`src/rtl/pri_irq_ctrl8_pkg.sv`:
```
// Shared constants, state type and helpers for the pri_irq_ctrl8 interrupt controller.
package pri_irq_ctrl8_pkg;

    // Number of request lines and width of the encoded index.
    localparam int IRQ_N      = 8;
    localparam int IRQ_CODE_W = 3;

    // Presentation state: IDLE waits for an eligible request, PRESENT holds a grant
    // on the output until the consumer accepts it.
    typedef enum logic [0:0] {
        IDLE    = 1'b0,
        PRESENT = 1'b1
    } irq_state_e;

    // One-hot expansion of a request index, used to build the pending-clear vector.
    function automatic logic [IRQ_N-1:0] onehot8(input logic [IRQ_CODE_W-1:0] code);
        logic [IRQ_N-1:0] v;
        v       = '0;
        v[code] = 1'b1;
        return v;
    endfunction

endpackage

```
`src/rtl/pri_irq_ctrl8_prienc.sv`:
```
// PriorityEncode8: 8-input priority encoder, highest set index wins.
// code is the index of the highest set input bit; z is 1 when no input bit is set
// (code is 0 in that case).
module PriorityEncode8 (
    input  logic [7:0] in,
    output logic [2:0] code,
    output logic       z
);

    // Scan upward so the highest set bit is the last assignment and wins.
    always_comb begin
        code = 3'd0;
        z    = 1'b1;
        for (int i = 0; i < 8; i++) begin
            if (in[i]) begin
                code = 3'(i);
                z    = 1'b0;
            end
        end
    end

endmodule

```
`src/rtl/pri_irq_ctrl8.sv`:
```
// pri_irq_ctrl8: captures eight request lines into a pending register, arbitrates
// the masked pending set through PriorityEncode8 and presents the winning index
// over a valid/ready handshake, clearing the serviced pending bit on acceptance.
//
// Handshake: irq_valid/irq_code form the producer side. Once irq_valid is high,
// irq_code is frozen and irq_valid stays high until a clock edge where irq_ready
// is also high; that edge is the transfer. irq_valid is never withdrawn without a
// transfer except by reset. After a transfer the controller spends one cycle in
// IDLE before it can present again, so the peak rate is one grant per two cycles.
module pri_irq_ctrl8
    import pri_irq_ctrl8_pkg::*;
#(
    parameter bit EDGE_MODE = 1'b1,
    parameter int CNT_W     = 8
) (
    input  logic                  clk,
    input  logic                  reset,
    input  logic [IRQ_N-1:0]      req,
    input  logic [IRQ_N-1:0]      mask,
    output logic                  irq_valid,
    output logic [IRQ_CODE_W-1:0] irq_code,
    input  logic                  irq_ready,
    output logic [IRQ_N-1:0]      pending,
    output logic                  pending_none,
    output logic [CNT_W-1:0]      grant_count,
    output logic [0:0]            dbg_state
);

    // State encodings kept as plain constants so the state register is a simple vector.
    localparam logic [0:0] ST_IDLE    = IDLE;
    localparam logic [0:0] ST_PRESENT = PRESENT;

    // Registered state and next-state values.
    logic [IRQ_N-1:0]      req_q;
    logic [IRQ_N-1:0]      pending_q,  pending_d;
    logic [IRQ_CODE_W-1:0] code_q,     code_d;
    logic [0:0]            state_q,    state_d;
    logic [CNT_W-1:0]      cnt_q,      cnt_d;

    // Combinational helpers.
    logic [IRQ_N-1:0]      set_v;
    logic [IRQ_N-1:0]      clr_v;
    logic [IRQ_N-1:0]      eligible;
    logic [IRQ_CODE_W-1:0] enc_code;
    logic                  enc_z;
    logic                  accept;

    // Only unmasked pending lines take part in arbitration; masked ones just accumulate.
    assign eligible = pending_q & mask;

    PriorityEncode8 u_enc (
        .in   (eligible),
        .code (enc_code),
        .z    (enc_z)
    );

    // Transfer happens on any edge where the grant is shown and the consumer is ready.
    assign accept = (state_q == ST_PRESENT) && irq_ready;

    // Request capture: edge mode sets on a 0->1 transition, level mode while high.
    // A set on the same bit as a clear wins, so a fresh request is never lost.
    always_comb begin
        set_v     = EDGE_MODE ? (req & ~req_q) : req;
        clr_v     = accept ? onehot8(code_q) : '0;
        pending_d = (pending_q & ~clr_v) | set_v;
    end

    // Presentation FSM: latch the winner when idle, hold it frozen until accepted.
    always_comb begin
        state_d = state_q;
        code_d  = code_q;
        cnt_d   = cnt_q;
        case (state_q)
            ST_IDLE: begin
                if (!enc_z) begin
                    code_d  = enc_code;
                    state_d = ST_PRESENT;
                end
            end
            ST_PRESENT: begin
                if (irq_ready) begin
                    cnt_d   = cnt_q + CNT_W'(1);
                    state_d = ST_IDLE;
                end
            end
            default: begin
                state_d = ST_IDLE;
            end
        endcase
    end

    // State registers; reset clears everything so a request held through reset
    // release shows up as a rising edge on the first clock.
    always_ff @(posedge clk or posedge reset) begin
        if (reset) begin
            req_q     <= '0;
            pending_q <= '0;
            code_q    <= '0;
            state_q   <= ST_IDLE;
            cnt_q     <= '0;
        end else begin
            req_q     <= req;
            pending_q <= pending_d;
            code_q    <= code_d;
            state_q   <= state_d;
            cnt_q     <= cnt_d;
        end
    end

    assign irq_valid    = (state_q == ST_PRESENT);
    assign irq_code     = code_q;
    assign pending      = pending_q;
    assign pending_none = enc_z;
    assign grant_count  = cnt_q;
    assign dbg_state    = state_q;

endmodule

```
`config.mk`:
```
export PLATFORM = ihp-sg13g2
export DESIGN_NAME = pri_irq_ctrl8
export DESIGN_NICKNAME = d
export VERILOG_FILES = /design/src/rtl/pri_irq_ctrl8_pkg.sv /design/src/rtl/pri_irq_ctrl8_prienc.sv /design/src/rtl/pri_irq_ctrl8.sv
export SDC_FILE = /design/constraint.sdc
export NUM_CORES = 1
export LEC_CHECK = 0
export ABC_AREA = 0
export BUFFER_PORTS_ARGS = -buffer_cell sg13g2_buf_2
export CORE_UTILIZATION = 40
export DETAILED_ROUTE_END_ITERATION = 16
export GPL_ROUTABILITY_DRIVEN = 0
export HOLD_SLACK_MARGIN = 0.12
export MAX_ROUTING_LAYER = Metal4
export PLACE_DENSITY = 0.76
export SYNTH_ARGS = -nofsm -noshare
export SYNTH_HDL_FRONTEND = slang
export SYNTH_HIERARCHICAL = 1
export SYNTH_SLANG_ARGS = --single-unit
```
`constraint.sdc`:
```
create_clock -name clk -period 0.8 [get_ports clk]
set_input_delay 0.16 -clock clk [delete_from_list [all_inputs] [get_ports clk]]
set_output_delay 0.16 -clock clk [all_outputs]
set_load 0.005 [all_outputs]
```
### Yosys cells after proc, flatten, opt, wreduce, memory -nomap -nowiden

Index checks and enable logic that the tools add are counted.

* add/subtract/negate cells: 1
* magnitude comparators: 2
* muxes and demuxes: 21
* bitwise gates (word level): 8
* reduce and logical (&&, ||, !) cells: 4

Operators with widths (number)
* bitwise AND 8 bit: 3
* NOT 8 bit: 2
* 2-to-1 mux 1 bit: 12
* 2-to-1 mux 3 bit: 4
* adder 8 x 1 -> 8 bit (second input constant): 1
* 2-to-1 mux 8 bit: 1
* bitwise OR 8 bit: 1
* < comparator 3 x 4 -> 1 bit (second input constant): 1
* 2-to-1 mux 2 bit: 2
* AND reduction 2 bit: 2
* demux 1 bit (select 3 bit): 1
* >= comparator 3 x 1 -> 1 bit (second input constant): 1
* logical AND 1 bit: 2
* NOT 1 bit: 2
* one-hot mux 1 bit (2 select lines): 1

* register bits after elaboration: 28
* bits of input ports: 19
* output and inout port bits: 22
* word-level logic and storage cells: 41

### Depth between registers and ports, before layout

Gate-level depths: netlist of the first run.

* depth after elaboration: 11
* mapped depth: 5
* mapped depth without buffers: 5

### Cells and area by module

The synthesis of the first run kept the hierarchy.

By module, submodules not included
* pri_irq_ctrl8: times used 1, cells each 93, area an instance 2008.5 um2, seq. area each 1371.7 um2
* PriorityEncode8: times used 1, cells each 12, area an instance 117.9 um2, seq. area each 0.0 um2

### Least setup slack after synthesis of the first run

No wires, ideal clock.

* path type: register to register
* start: register pending_q[6], in the netlist pending[6]
* end: register code_q[0], in the netlist irq_code[0]
* library setup time: 0.118 ns
* arrival time: 0.775 ns
* data required time: 0.682 ns
* path slack: -0.093 ns
* cell stages (with the launch flop): 6
* path buffers: 0
* clock period less this slack: 0.893 ns
* cell sequence: dfrbpq_1 > and2_1 > or4_1 > nor2b_2 > nor2_1 > mux2_1

* cells in the longest elaborated chain, start to end: 5
* elaborated cells between the ends (all ways): 7
* classes of those cells: 4 x mux; 2 x bitwise; 1 x reduce/logical

Ends and longest elaborated chain
* from (decl): RTL line pri_irq_ctrl8.sv:35 `logic [IRQ_N-1:0] pending_q, pending_d;`
* from (signal assigned): RTL line pri_irq_ctrl8.sv:103 `pending_q <= pending_d;`
* bitwise AND 8 bit: RTL line pri_irq_ctrl8.sv:49 `assign eligible = pending_q & mask;`
* via eligible[6]: RTL line pri_irq_ctrl8.sv:43 `logic [IRQ_N-1:0] eligible;`
* 2-to-1 mux 1 bit (2 in a row): RTL line pri_irq_ctrl8_prienc.sv:15 `if (in[i]) begin`
* via pending_none: RTL line pri_irq_ctrl8.sv:24 `output logic pending_none,`
* NOT 1 bit (no line)
* AND reduction 2 bit (no line)
* to (signal assigned): RTL line pri_irq_ctrl8.sv:104 `code_q <= code_d;`
* to (decl): RTL line pri_irq_ctrl8.sv:36 `logic [IRQ_CODE_W-1:0] code_q, code_d;`

The timed path passes the listed nets, and every way through them passes these cells.
A chain may end at the register's enable or synchronous reset.

### Final worst setup path of the first run

* start: register pending_q[0], in the netlist pending[0]
* end: output pending_none

* cells in the longest elaborated chain, start to end: 9

Ends and longest elaborated chain (RTL line)
* bitwise AND 8 bit: pri_irq_ctrl8.sv:49
* via eligible[0]: pri_irq_ctrl8.sv:43
* 2-to-1 mux 1 bit (8 in a row): pri_irq_ctrl8_prienc.sv:15
* to (decl): pri_irq_ctrl8.sv:24

The timed path passes the listed nets, and every way through them passes these cells.

==> results of run 1 <==
## metal layers
metal	track usage	share of wire
Metal2	0.1648	0.60
Metal4	0	0.013
Metal3	0.08401	0.39
Metal5	-	0
## registers in the layout, indices dropped and copies added (netlist names)
signal / flops
grant_count: 8
req_q: 8
irq_code: 3
pending: 8
dbg_state: 1
## cells by family (layout without fill, tap and decap cells)
kind of cell           count (synthesis)  after routing  share of synthesized area
buffers and inverters                 13             97                    0.03840
AND/OR/NAND/NOR                       34             34                     0.1553
multiplexers                           3              3                    0.02560
flip-flops                            28             28                     0.6451
AO/OA/AOI/OAI                         19             19                    0.08106
XOR/XNOR                               8              8                    0.05461
## where the power goes
part | switching, W | total (W) | internal (W)
clock network | 0.000297 | 0.000570 | 0.000273
registers | 0.000152 | 0.00238 | 0.00222
logic | 0.000363 | 0.000843 | 0.000479
total | 0.000812 | 0.00379 | 0.00298
## repair_timing
item / CTS / global route
setup buffers: 3 / 1
setup endpoints to repair: 8 / 20
hold buffers: 8 / 0
resized for setup: 3 / 8
endpoints found under the hold margin: 8 / 0
pin swaps: 4 / 10
## placed cells by master (no fill, tap or decap)
master	instances
nor2_2	1
nand3_1	4
buf_1	26
nor2b_2	1
dfrbpq_1	25
or2_2	1
inv_1	10
and4_2	1
or3_2	1
and2_1	10
o21ai_1	17
nand2_2	1
dlygate4sd3_1	8
nor4_2	1
or4_1	1
nand4_1	2
a21oi_1	2
buf_4	7
and2_2	1
inv_2	1
mux2_1	3
xnor2_1	7
nor2_1	1
dfrbpq_2	3
nand2b_1	3
nor3_1	1
buf_2	43
xor2_1	1
nand3b_1	1
nand2_1	2
or2_1	1
buf_8	2
## metrics by stage
stage / cell area, µm² / total power (W) / TNS [ns] / util / hold slack [ns]
final: 2992 / 0.003789 / -0.8904 / 0.6067 / 0.2049
after global routing: 2992 / 0.003996 / -1.463 / 0.6067 / 0.1952
after CTS: 2945 / 0.003766 / -0.7530 / 0.5971 / 0.2023
after detailed placement: 2684 / 0.003167 / -0.7384 / 0.5442 / 0.2506
after global placement: 2684 / 0.003139 / -0.6150 / 0.5442 / 0.2467
after floorplan: 2134 / 0.002716 / -0.2228 / - / 0.1922
## critical path: stages, from the launching register on
cell and delay, ns:
dfrbpq_2 0.19, and2_1 0.08, nor4_2 0.14, nor2b_2 0.14
buf_2 0.09
## layout make-up
class                      instances  area, µm²
inverter                          11      61.69
fill                             259       1940
timing repair buffer              78      763.9
clock buffer                       8      94.35
multi-input combinational         64      694.9
sequential                        28       1377
## worst max-delay path by stage
stage,endpoint,cells past startpoint
2_1_floorplan,irq_code[0],5
3_3_place_gp,irq_code[0],6
3_5_place_dp,irq_code[1],6
4_1_cts,pending_none,4
5_1_grt,pending_none,4
6_report,pending_none,4
==> results.md, run 1 <==
- Setup crit end kind: output pin
- Io pins: 41
- Top-area cell type share of the netlist area: 0.6451
- Unrepaired setup endpoints after global routing: true
- Fmax achieved: 996.6 MHz
- Pre-CTS setup slack: -0.1455 ns
- Post-synth cell types: 24
- Synth cell count leaders: dfrbpq_1 (28), o21ai_1 (17), and2_1 (11), inv_1 (11), xnor2_1 (7)
- Final Skew: 0.003424 ns
- Capture point of the worst reg-to-reg path: irq_code[1]
- Final antenna-violating net count: 0
- Root buffer cell: buf_4
- Synth warn: 4
- #FFs+latches synth: 28
- Net count after synthesis: 124
- Die Area: 11640 µm²
- Synthesized area per cell: 20.25 µm²
- CP Data Arrival Time: 0.84 ns
- TritonCTS clock tree: done
- Die X: 107.9 µm
- Detailed Place HPWL: 3.348 mm
- Grt ovf: 0
- Area grow syn2layout: 40.70%
- Max-fanout violation count: 0
- Peak VDD IR: 8640 µV
- Reg2reg start: pending[0]
- Slew margin rel.: 0.9184
- First-pass GRT wire length: 7.142 mm
- Post-Syn Area: 2126 µm²
- WS Path Type: reg -> out
- Worst EP required: 0.64 ns
- Worst Setup Start Kind: flip-flop
- Crit path from: pending[0]
- Share of layout cells above drive strength 1: 0.3386
- Port bufs: 40
- WL per Instance: 24.04 µm
- Minimum setup slack among reg-to-reg paths: -0.16 ns
- Final min period: 1.003 ns
- Drt pass-1 iters: 4
- Failing checks: setup timing
- # diodes: 0
- DR DRC count: 0
- Status: finished, violations left
- Largest area contributor in the netlist: dfrbpq_1
- Chip Height: 107.9 µm
- Final wirelength: 4.544 mm
- Dominant synthesized flop cell: dfrbpq_1
- Total CTS buffers: 5
- Fin cells: 189
- Metal2 Wirelength: 2.716 mm
- Post-placement cell count: 169
- Largest net degree at the start of global routing: 9
- Worst reg-to-reg path cell count: 6
- WL Metal4: 60 µm
- Sinks on Clock Net: 28
- Initial drt markers: 86
- Final setup margin: -0.2034 ns
- Worst Tran Pin Value: 0.2047 ns
- Core Area: 4932 µm²
- H-tree depth: 2
- Cells after Synth: 105
- Initial antenna violation count: 0
- Hold WC Path Type: in -> async
- Clock insertion delay at the later pin of the skew report: 0.20 ns
- Sequential-to-total area share from yosys stat: 0.6451
- Fin nets: 207
- Vias in the first global route: 1067
- Most frequent cell after synthesis: dfrbpq_1
- Fin crit share: 1.254
- TAP cells: 0
- Top post-synthesis cells by area: dfrbpq_1 (65%), o21ai_1 (7.3%), xnor2_1 (4.8%)
- Pwr Density: 1267 nW/µm²
- Metal3 wire len: 1.767 mm
- Setup-failing EPs final: 9
- Fin. Hold Viols: 0
- Cell Rows: 18
- Clock Tree Buf Depth: 2
- Worst-path fanout max: 2
- Via total after detailed routing: 1003
- Max-cap violations: 0
- Final Slew Violations: 0
- Initial Util: 0.4312
- Via density: 5.307
- Total track usage: 0.08302
- Worst-path clk slew: 0.05 ns
- Leak: 141.0 nW
(Power assumes the default switching activity.)
==> run 2, diff against run 1 <==
ABC_AREA = 1   (was 0)
PLACE_DENSITY = 0.75   (was 0.76)
==> results.md, run 2 <==
- Status: finished, violations left
- Failing checks: setup timing
- Sequential-to-total area share from yosys stat: 0.6364 (-0.008688)
- Peak VDD IR: 7531 µV (-13%)
- Top-area cell type share of the netlist area: 0.6364 (-0.008688)
- Net Sw Frac: 0.2158 (+0.001353)
- Slew margin rel.: 0.9489 (+0.03056)
- CP Data Arrival Time: 0.87 ns (+0.03 ns)
- Post-Syn Area: 2156 µm² (+1.4%)
- Fmax achieved: 973.5 MHz (-2.3%)
- Fillers: 279 (+7.7%)
- Post-placement cell count: 196 (+16%)
- Fin nets: 239 (+15%)
- Fin crit share: 1.284 (+0.02974)
- TritonCTS clock tree: done
- Chip Height: 108.4 µm (+0.46%)
- Via density: 4.973 (-6.3%)
- Final antenna-violating net count: 0 (unchanged)
- Clock Tree Buf Depth: 2 (unchanged)
- Cell Rows: 19 (+1)
- Synth warn: 4 (unchanged)
- Max-cap violations: 0 (unchanged)
- Complex-gate fraction of the synthesized area: 0.09680 (+0.01574)
- Largest net degree at the start of global routing: 9 (unchanged)
- Seq pwr share: 0.632 (+0.005)
- #FFs+latches synth: 28 (unchanged)
- Fin cells: 220 (+16%)
- Leading cell type in the layout, fill and taps excluded: buf_2
- First-pass GRT wire length: 7.171 mm (+0.41%)
- Worst Setup Start Kind: flip-flop
- Internal Power: 0.002855 W (-4.1%)
- Final Skew: 0.003470 ns (+0.00004578 ns)
- Synth cell count leaders: inv_1 (30), dfrbpq_1 (28), nand2_1 (26)
- Initial drt markers: 69 (-20%)
- Largest family of logic cells by synthesized area: simple AND/OR/NAND/NOR gates
- Share of layout cells above drive strength 1: 0.3273 (-0.01135)
- Unrepaired setup endpoints after global routing: true
- Io pins: 41 (unchanged)
- Switching Power: 0.0007856 W (-3.3%)
- Hold slack: 0.2276 ns (+0.02262 ns)
- Worst-path fanout max: 2 (unchanged)
- Clock insertion delay at the later pin of the skew report: 0.20 ns (about the same)
- Metal3 global-route usage: 0.06591 (-0.01810)
- Final TNS setup: -0.9235 ns (-0.03303 ns)
- # diodes: 0 (unchanged)
- DR DRC count: 0 (unchanged)
- Die X: 108.4 µm (+0.46%)
- Total power: 0.003641 W (-3.9%)
- Minimum setup slack among reg-to-reg paths: -0.15 ns (about the same)
- Total track usage: 0.07956 (-0.003465)
- WS Path Type: reg -> out
- Commonest non-fill, non-tap cells in the layout: buf_2 (46), buf_1 (32), inv_1 (26), dfrbpq_1 (26), nand2_1 (21)
- XOR/XNOR share of the synthesized area: 0.04040 (-0.01420)
- Leak: 155.1 nW (+9.9%)
- GRT Max-Usage Layer: Metal2
- Metal2 GRT Util: 0.1776 (+0.01288)
- Final setup margin: -0.2272 ns (-0.02380 ns)
- Fin. Hold Viols: 0 (unchanged)
- Worst-path clk slew: 0.05 ns (about the same)
- Initial Util: 0.4114 (-0.01984)
- Max-fanout violation count: 0 (unchanged)
- Largest area contributor in the netlist: dfrbpq_1
- WL per Instance: 21.01 µm (-13%)
- Root buffer cell: buf_4
- Via total after detailed routing: 1094 (+9.1%)
- Vias in the first global route: 1101 (+3.2%)
- Core Area: 5240 µm² (+6.3%)
- Metal3 wire len: 1.478 mm (-16%)
- Synthesized area per cell: 16.97 µm² (-16%)
- Worst EP required: 0.64 ns (about the same)
- Area grow syn2layout: 44.02%
- Final Slew Violations: 0 (unchanged)
- WL Metal4: 257 µm (+330%)
- Top post-synthesis cells by area: dfrbpq_1 (64%), nand2_1 (8.8%), o21ai_1 (8.4%)
- Grt ovf: 0 (unchanged)
- Dominant synthesized flop cell: dfrbpq_1
- Post-synthesis simple-gate area fraction: 0.1473 (-0.007984)
- Final min period: 1.027 ns (+0.02380 ns)
- TAP cells: 0 (unchanged)
- Setup crit end kind: output pin
- Multiplexer area fraction after synthesis: 0 (-0.02560)
- Initial antenna violation count: 0 (unchanged)
- Global Route Metal4 Usage: 0 (unchanged)
- H-tree depth: 2 (unchanged)
- Cells after Synth: 127 (+21%)
- Total CTS buffers: 5 (unchanged)
- Sinks on Clock Net: 28 (unchanged)
- Port bufs: 40 (unchanged)
- Clock Power Share: 0.151 (about the same)
- Detailed Place HPWL: 3.579 mm (+6.9%)
- Setup-failing EPs final: 11 (+2)
- Die Area: 11750 µm² (+0.93%)
- Pwr Density: 1173 nW/µm² (-7.4%)
- Worst Tran Pin Value: 0.1281 ns (-0.07662 ns)
- Most frequent cell after synthesis: inv_1
- Metal2 Wirelength: 2.886 mm (+6.3%)
- Net count after synthesis: 146 (+18%)
- Drt pass-1 iters: 4 (unchanged)
- Post-synth cell types: 13 (-46%)
- Comb power frac: 0.218 (-0.004)
- Hold WC Path Type: in -> async
- Final wirelength: 4.622 mm (+1.7%)
-- run 2: cell type report --
class                           count  area (µm²)  area share
Clock buffer                        7       87.09     0.02805
Inverter                           30       174.2     0.05611
Multi-Input combinational cell     68       649.6      0.2092
Sequential cell                    28        1375      0.4430
Timing Repair Buffer               87       818.3      0.2636
-- run 2: kinds of logic (layout without fill, tap and decap cells) --
logic type             Yosys count  in the layout
buffers and inverters           31            124
AO/OA/AOI/OAI                   23             23
XOR/XNOR                         6              6
AND/OR/NAND/NOR                 39             39
flip-flops                      28             28
-- run 2: worst paths after layout --
| kind | startpoint | endpoint | depth (start not counted) |
|---|---|---|---|
| max | pending[6] | pending_none | 6 |
| min | reset | grant_count[4] | 2 |
| max reg2reg | pending[6] | irq_code[2] | 8 |
| min reg2reg | req_q[1] | pending[1] | 1 |
| max in group asynchronous | reset | req_q[1] | 3 |
| min in group clk | req_q[1] | pending[1] | 1 |
-- run 2: power groups by stage --
| stage | logic (W) | clock network, W | registers, W |
|---|---|---|---|
| 3_3_place_gp | 0.000673 | 0 | 0.00230 |
| 6_report | 0.000793 | 0.000548 | 0.00230 |
| 4_1_cts | 0.000747 | 0.000568 | 0.00230 |
| 3_5_place_dp | 0.000704 | 0 | 0.00231 |
| 2_1_floorplan | 0.000261 | 0 | 0.00233 |
| 5_1_grt | 0.000884 | 0.000622 | 0.00232 |
-- run 2: through the flow --
| step | utilization | cell area, µm² | worst slack (ns) |
|---|---|---|---|
| 3_3_place_gp | 0.5291 | 2772 | -0.1099 |
| 6_report | 0.5925 | 3104 | -0.2272 |
| 5_1_grt | 0.5925 | 3104 | -0.3070 |
| 2_1_floorplan | - | 2175 | -0.06615 |
| 4_1_cts | 0.5783 | 3030 | -0.2642 |
| 3_5_place_dp | 0.5291 | 2772 | -0.1653 |
-- run 2: worst max-delay path, cell delays in order, from the launching register on --
cell and delay [ns]:
dfrbpq_2 0.19, nand2_2 0.03, inv_2 0.03, nor2_2 0.06, nand3_1 0.11, nor4_2 0.13, buf_2 0.12
-- run 2: timing repair --
action | 4_1_cts | 5_1_grt
setup endpoints to repair | 10 | 22
gates resized for setup | 3 | 11
pin swaps | 8 | 7
setup buffers | 4 | 7
hold buffers | 8 | 0
hold endpoints to repair | 8 | 0
-- run 2: routing by layer --
| metal | vias to the layer above | share of wire |
|---|---|---|
| Metal5 | - | 0 |
| Metal4 | 0 | 0.056 |
| Metal3 | 30 | 0.32 |
| Metal2 | 468 | 0.62 |
| Metal1 | 596 | - |
==> run 3, diff against run 2 <==
--- a/config.mk
+++ b/config.mk
@@ -9,2 +9,3 @@
 export BUFFER_PORTS_ARGS = -buffer_cell sg13g2_buf_2
+export CORE_MARGIN = 20
 export CORE_UTILIZATION = 40
@@ -14,6 +15,5 @@
 export MAX_ROUTING_LAYER = Metal4
-export PLACE_DENSITY = 0.75
+export PLACE_DENSITY = 0.76
 export SYNTH_ARGS = -nofsm -noshare
 export SYNTH_HDL_FRONTEND = slang
-export SYNTH_HIERARCHICAL = 1
 export SYNTH_SLANG_ARGS = --single-unit
--- a/constraint.sdc
+++ b/constraint.sdc
@@ -3,2 +3,2 @@
 set_output_delay 0.16 -clock clk [all_outputs]
-set_load 0.005 [all_outputs]
+set_load 0.02 [all_outputs]
==> results.md, run 3 <==
- Status: finished, violations left
- Failing checks: setup timing
- CP Data Arrival Time: 0.75 ns (-0.12 ns)
- Top-area cell type share of the netlist area: 0.6517 (+0.01536)
- #FFs+latches synth: 28 (unchanged)
- Unrepaired setup endpoints after global routing: true
- Commonest non-fill, non-tap cells in the layout: buf_2 (41), buf_1 (30), dfrbpq_1 (24), nand2_2 (18), o21ai_1 (18)
- Die X: 112.5 µm (+3.8%)
- Hold slack: 0.2051 ns (-0.02243 ns)
- Total track usage: 0.07283 (-0.006725)
- Crit-path max cell delay: 0.20 ns (about the same)
- Via density: 5.123 (+3.0%)
- Hold WC Path Type: in -> reg
- Sequential-to-total area share from yosys stat: 0.6517 (+0.01536)
- Fin crit share: 1.134 (-0.1497)
- Worst-path fanout max: 2 (unchanged)
- First-pass GRT wire length: 6.998 mm (-2.4%)
- Clock Tree Buf Depth: 2 (unchanged)
- Synth cell count leaders: dfrbpq_1 (28), nand2_1 (26), o21ai_1 (18)
- Drt pass-1 iters: 4 (unchanged)
- Sinks on Clock Net: 28 (unchanged)
- Leak: 133.8 nW (-14%)
- Synthesized area per cell: 18.14 µm² (+6.9%)
- Max-fanout violation count: 0 (unchanged)
- Via total after detailed routing: 1045 (-4.5%)
- Root buffer cell: buf_4
- Final min period: 0.9074 ns (-0.1198 ns)
- WL per Instance: 22.25 µm (+5.9%)
- Crit path buf inv count: 2 (unchanged)
- Worst EP required: 0.64 ns (about the same)
- Fillers: 266 (-4.7%)
- Most frequent cell after synthesis: dfrbpq_1
- Max-cap violations: 0 (unchanged)
- Io pins: 41 (unchanged)
- Dominant synthesized flop cell: dfrbpq_1
- Final Skew: 0.006930 ns (+0.003460 ns)
- # diodes: 0 (unchanged)
- Synth warn: 1 (-3)
- Initial Util: 0.4296 (+0.01827)
- Setup crit end kind: output pin
- Metal2 Wirelength: 2.725 mm (-5.6%)
- DR DRC count: 0 (unchanged)
- Detailed Place HPWL: 3.391 mm (-5.3%)
- TritonCTS clock tree: done
- Largest net degree at the start of global routing: 9 (unchanged)
- Fmax achieved: 1102 MHz (+13%)
- Pwr Density: 1240 nW/µm² (+5.7%)
- H-tree depth: 2 (unchanged)
- Vias in the first global route: 1107 (+0.54%)
- Top post-synthesis cells by area: dfrbpq_1 (65%), nand2_1 (9.0%), o21ai_1 (7.8%)
- Post-Syn Area: 2105 µm² (-2.4%)
- Initial antenna violation count: 0 (unchanged)
- Core Area: 4899 µm² (-6.5%)
- Metal3 wire len: 1.716 mm (+16%)
- Worst Setup Start Kind: flip-flop
- Fin nets: 222 (-7.1%)
- CP top delay family: simple AND/OR/NAND/NOR gates
- Final Slew Violations: 0 (unchanged)
- Port bufs: 40 (unchanged)
- Initial drt markers: 54 (-22%)
- Chip Height: 112.5 µm (+3.8%)
- Peak VDD IR: 7249 µV (-3.7%)
- WS Path Type: reg -> out
- Final wirelength: 4.540 mm (-1.8%)
- Finished Core Util: 0.6270 (+0.03458)
- Fin. Hold Viols: 0 (unchanged)
- Final TNS setup: -0.1528 ns (+0.7706 ns)
- Post-synth cell types: 15 (+2)
- Final setup margin: -0.1074 ns (+0.1198 ns)
- Worst-path clk slew: 0.05 ns (about the same)
- Cells after Synth: 116 (-8.7%)
- Slew margin rel.: 0.9509 (+0.001942)
- Area grow syn2layout: 45.95%
- Series of cell instances along the critical path: nand2_2 -> nand2_2 -> nor2_2 -> nand2_2 -> inv_2 -> buf_8
- Grt ovf: 0 (unchanged)
- Final antenna-violating net count: 0 (unchanged)
- Worst Tran Pin Value: 0.1232 ns (-0.004870 ns)
- Pre-CTS setup slack: -0.05073 ns (+0.1146 ns)
- Crit path top cell by count: nand2_2
- Leading cell type in the layout, fill and taps excluded: buf_2
- Largest area contributor in the netlist: dfrbpq_1
- WL Metal4: 99 µm (-61%)
- Net count after synthesis: 135 (-7.5%)
- Share of layout cells above drive strength 1: 0.3922 (+0.06488)
- Clock insertion delay at the later pin of the skew report: 0.19 ns (about the same)
- Cell Rows: 18 (-1)
- Setup-failing EPs final: 5 (-6)
- TAP cells: 0 (unchanged)
- Die Area: 12660 µm² (+7.8%)
- Slowest-stage cell, CP: dfrbpq_1
- Total CTS buffers: 5 (unchanged)
## run 3: where the power goes
part / switching (W) / internal (W)
Combinational: 0.000483 / 0.000462
Clock: 0.000280 / 0.000273
Sequential: 0.000132 / 0.00218
Total: 0.000894 / 0.00291
## run 3: final timing paths
| kind | endpoint | cells past startpoint | slack, ns | start |
|---|---|---|---|---|
| setup / recovery | pending_none | 6 | -0.11 | pending[5] |
| hold / removal | dbg_state | 4 | 0.21 | irq_ready |
| setup reg to reg | irq_code[0] | 9 | -0.02 | pending[5] |
| hold reg to reg | pending[7] | 1 | 0.26 | req_q[7] |
| max in group asynchronous | grant_count[0] | 3 | 0.34 | reset |
| min in group asynchronous | irq_code[1] | 2 | 0.25 | reset |
## run 3: cell type report
type | instances | area (µm²) | share of cell area
clock buffer | 8 | 94.35 | 0.03071
multi-input combinational | 69 | 684.0 | 0.2227
inverter | 18 | 107.1 | 0.03485
sequential | 28 | 1379 | 0.4489
timing repair buffer | 81 | 807.4 | 0.2628
## run 3: repair_timing
| item | CTS | global route |
|---|---|---|
| hold buffers | 8 | 0 |
| pin swaps | 1 | 5 |
| setup buffers | 1 | 5 |
| endpoints found under the hold margin | 8 | 0 |
| resized for setup | 9 | 20 |
| endpoints found under the setup margin | 2 | 17 |
## run 3: worst min-delay path, cell delays in order
cell and delay (ns):
buf_2 0.06, nand2_2 0.06, inv_4 0.04, a21oi_1 0.03
## run 3: logic make-up (layout without fill, tap and decap cells)
| logic type | count (synthesis) | in the layout | synth area share |
|---|---|---|---|
| flops | 28 | 28 | 0.6517 |
| xor+xnor | 7 | 7 | 0.04828 |
| compound gates | 22 | 22 | 0.09483 |
| buf+inv | 19 | 107 | 0.05259 |
| simple gates | 40 | 40 | 0.1526 |
## run 3: per-layer routing
metal,global-route usage,vias up,share of wire
Metal1,-,559,-
Metal5,-,-,0
Metal2,0.1455,470,0.60
Metal3,0.07299,16,0.38
Metal4,0,0,0.022
## run 3: through the flow
step / instance area (µm²) / cells / power (W)
after floorplan: 2108 / 116 / 0.002704
after global placement: 2669 / 182 / 0.003067
after detailed placement: 2669 / 182 / 0.003093
after CTS: 2941 / 199 / 0.003688
after global routing: 3072 / 204 / 0.003978
final: 3072 / 204 / 0.003809
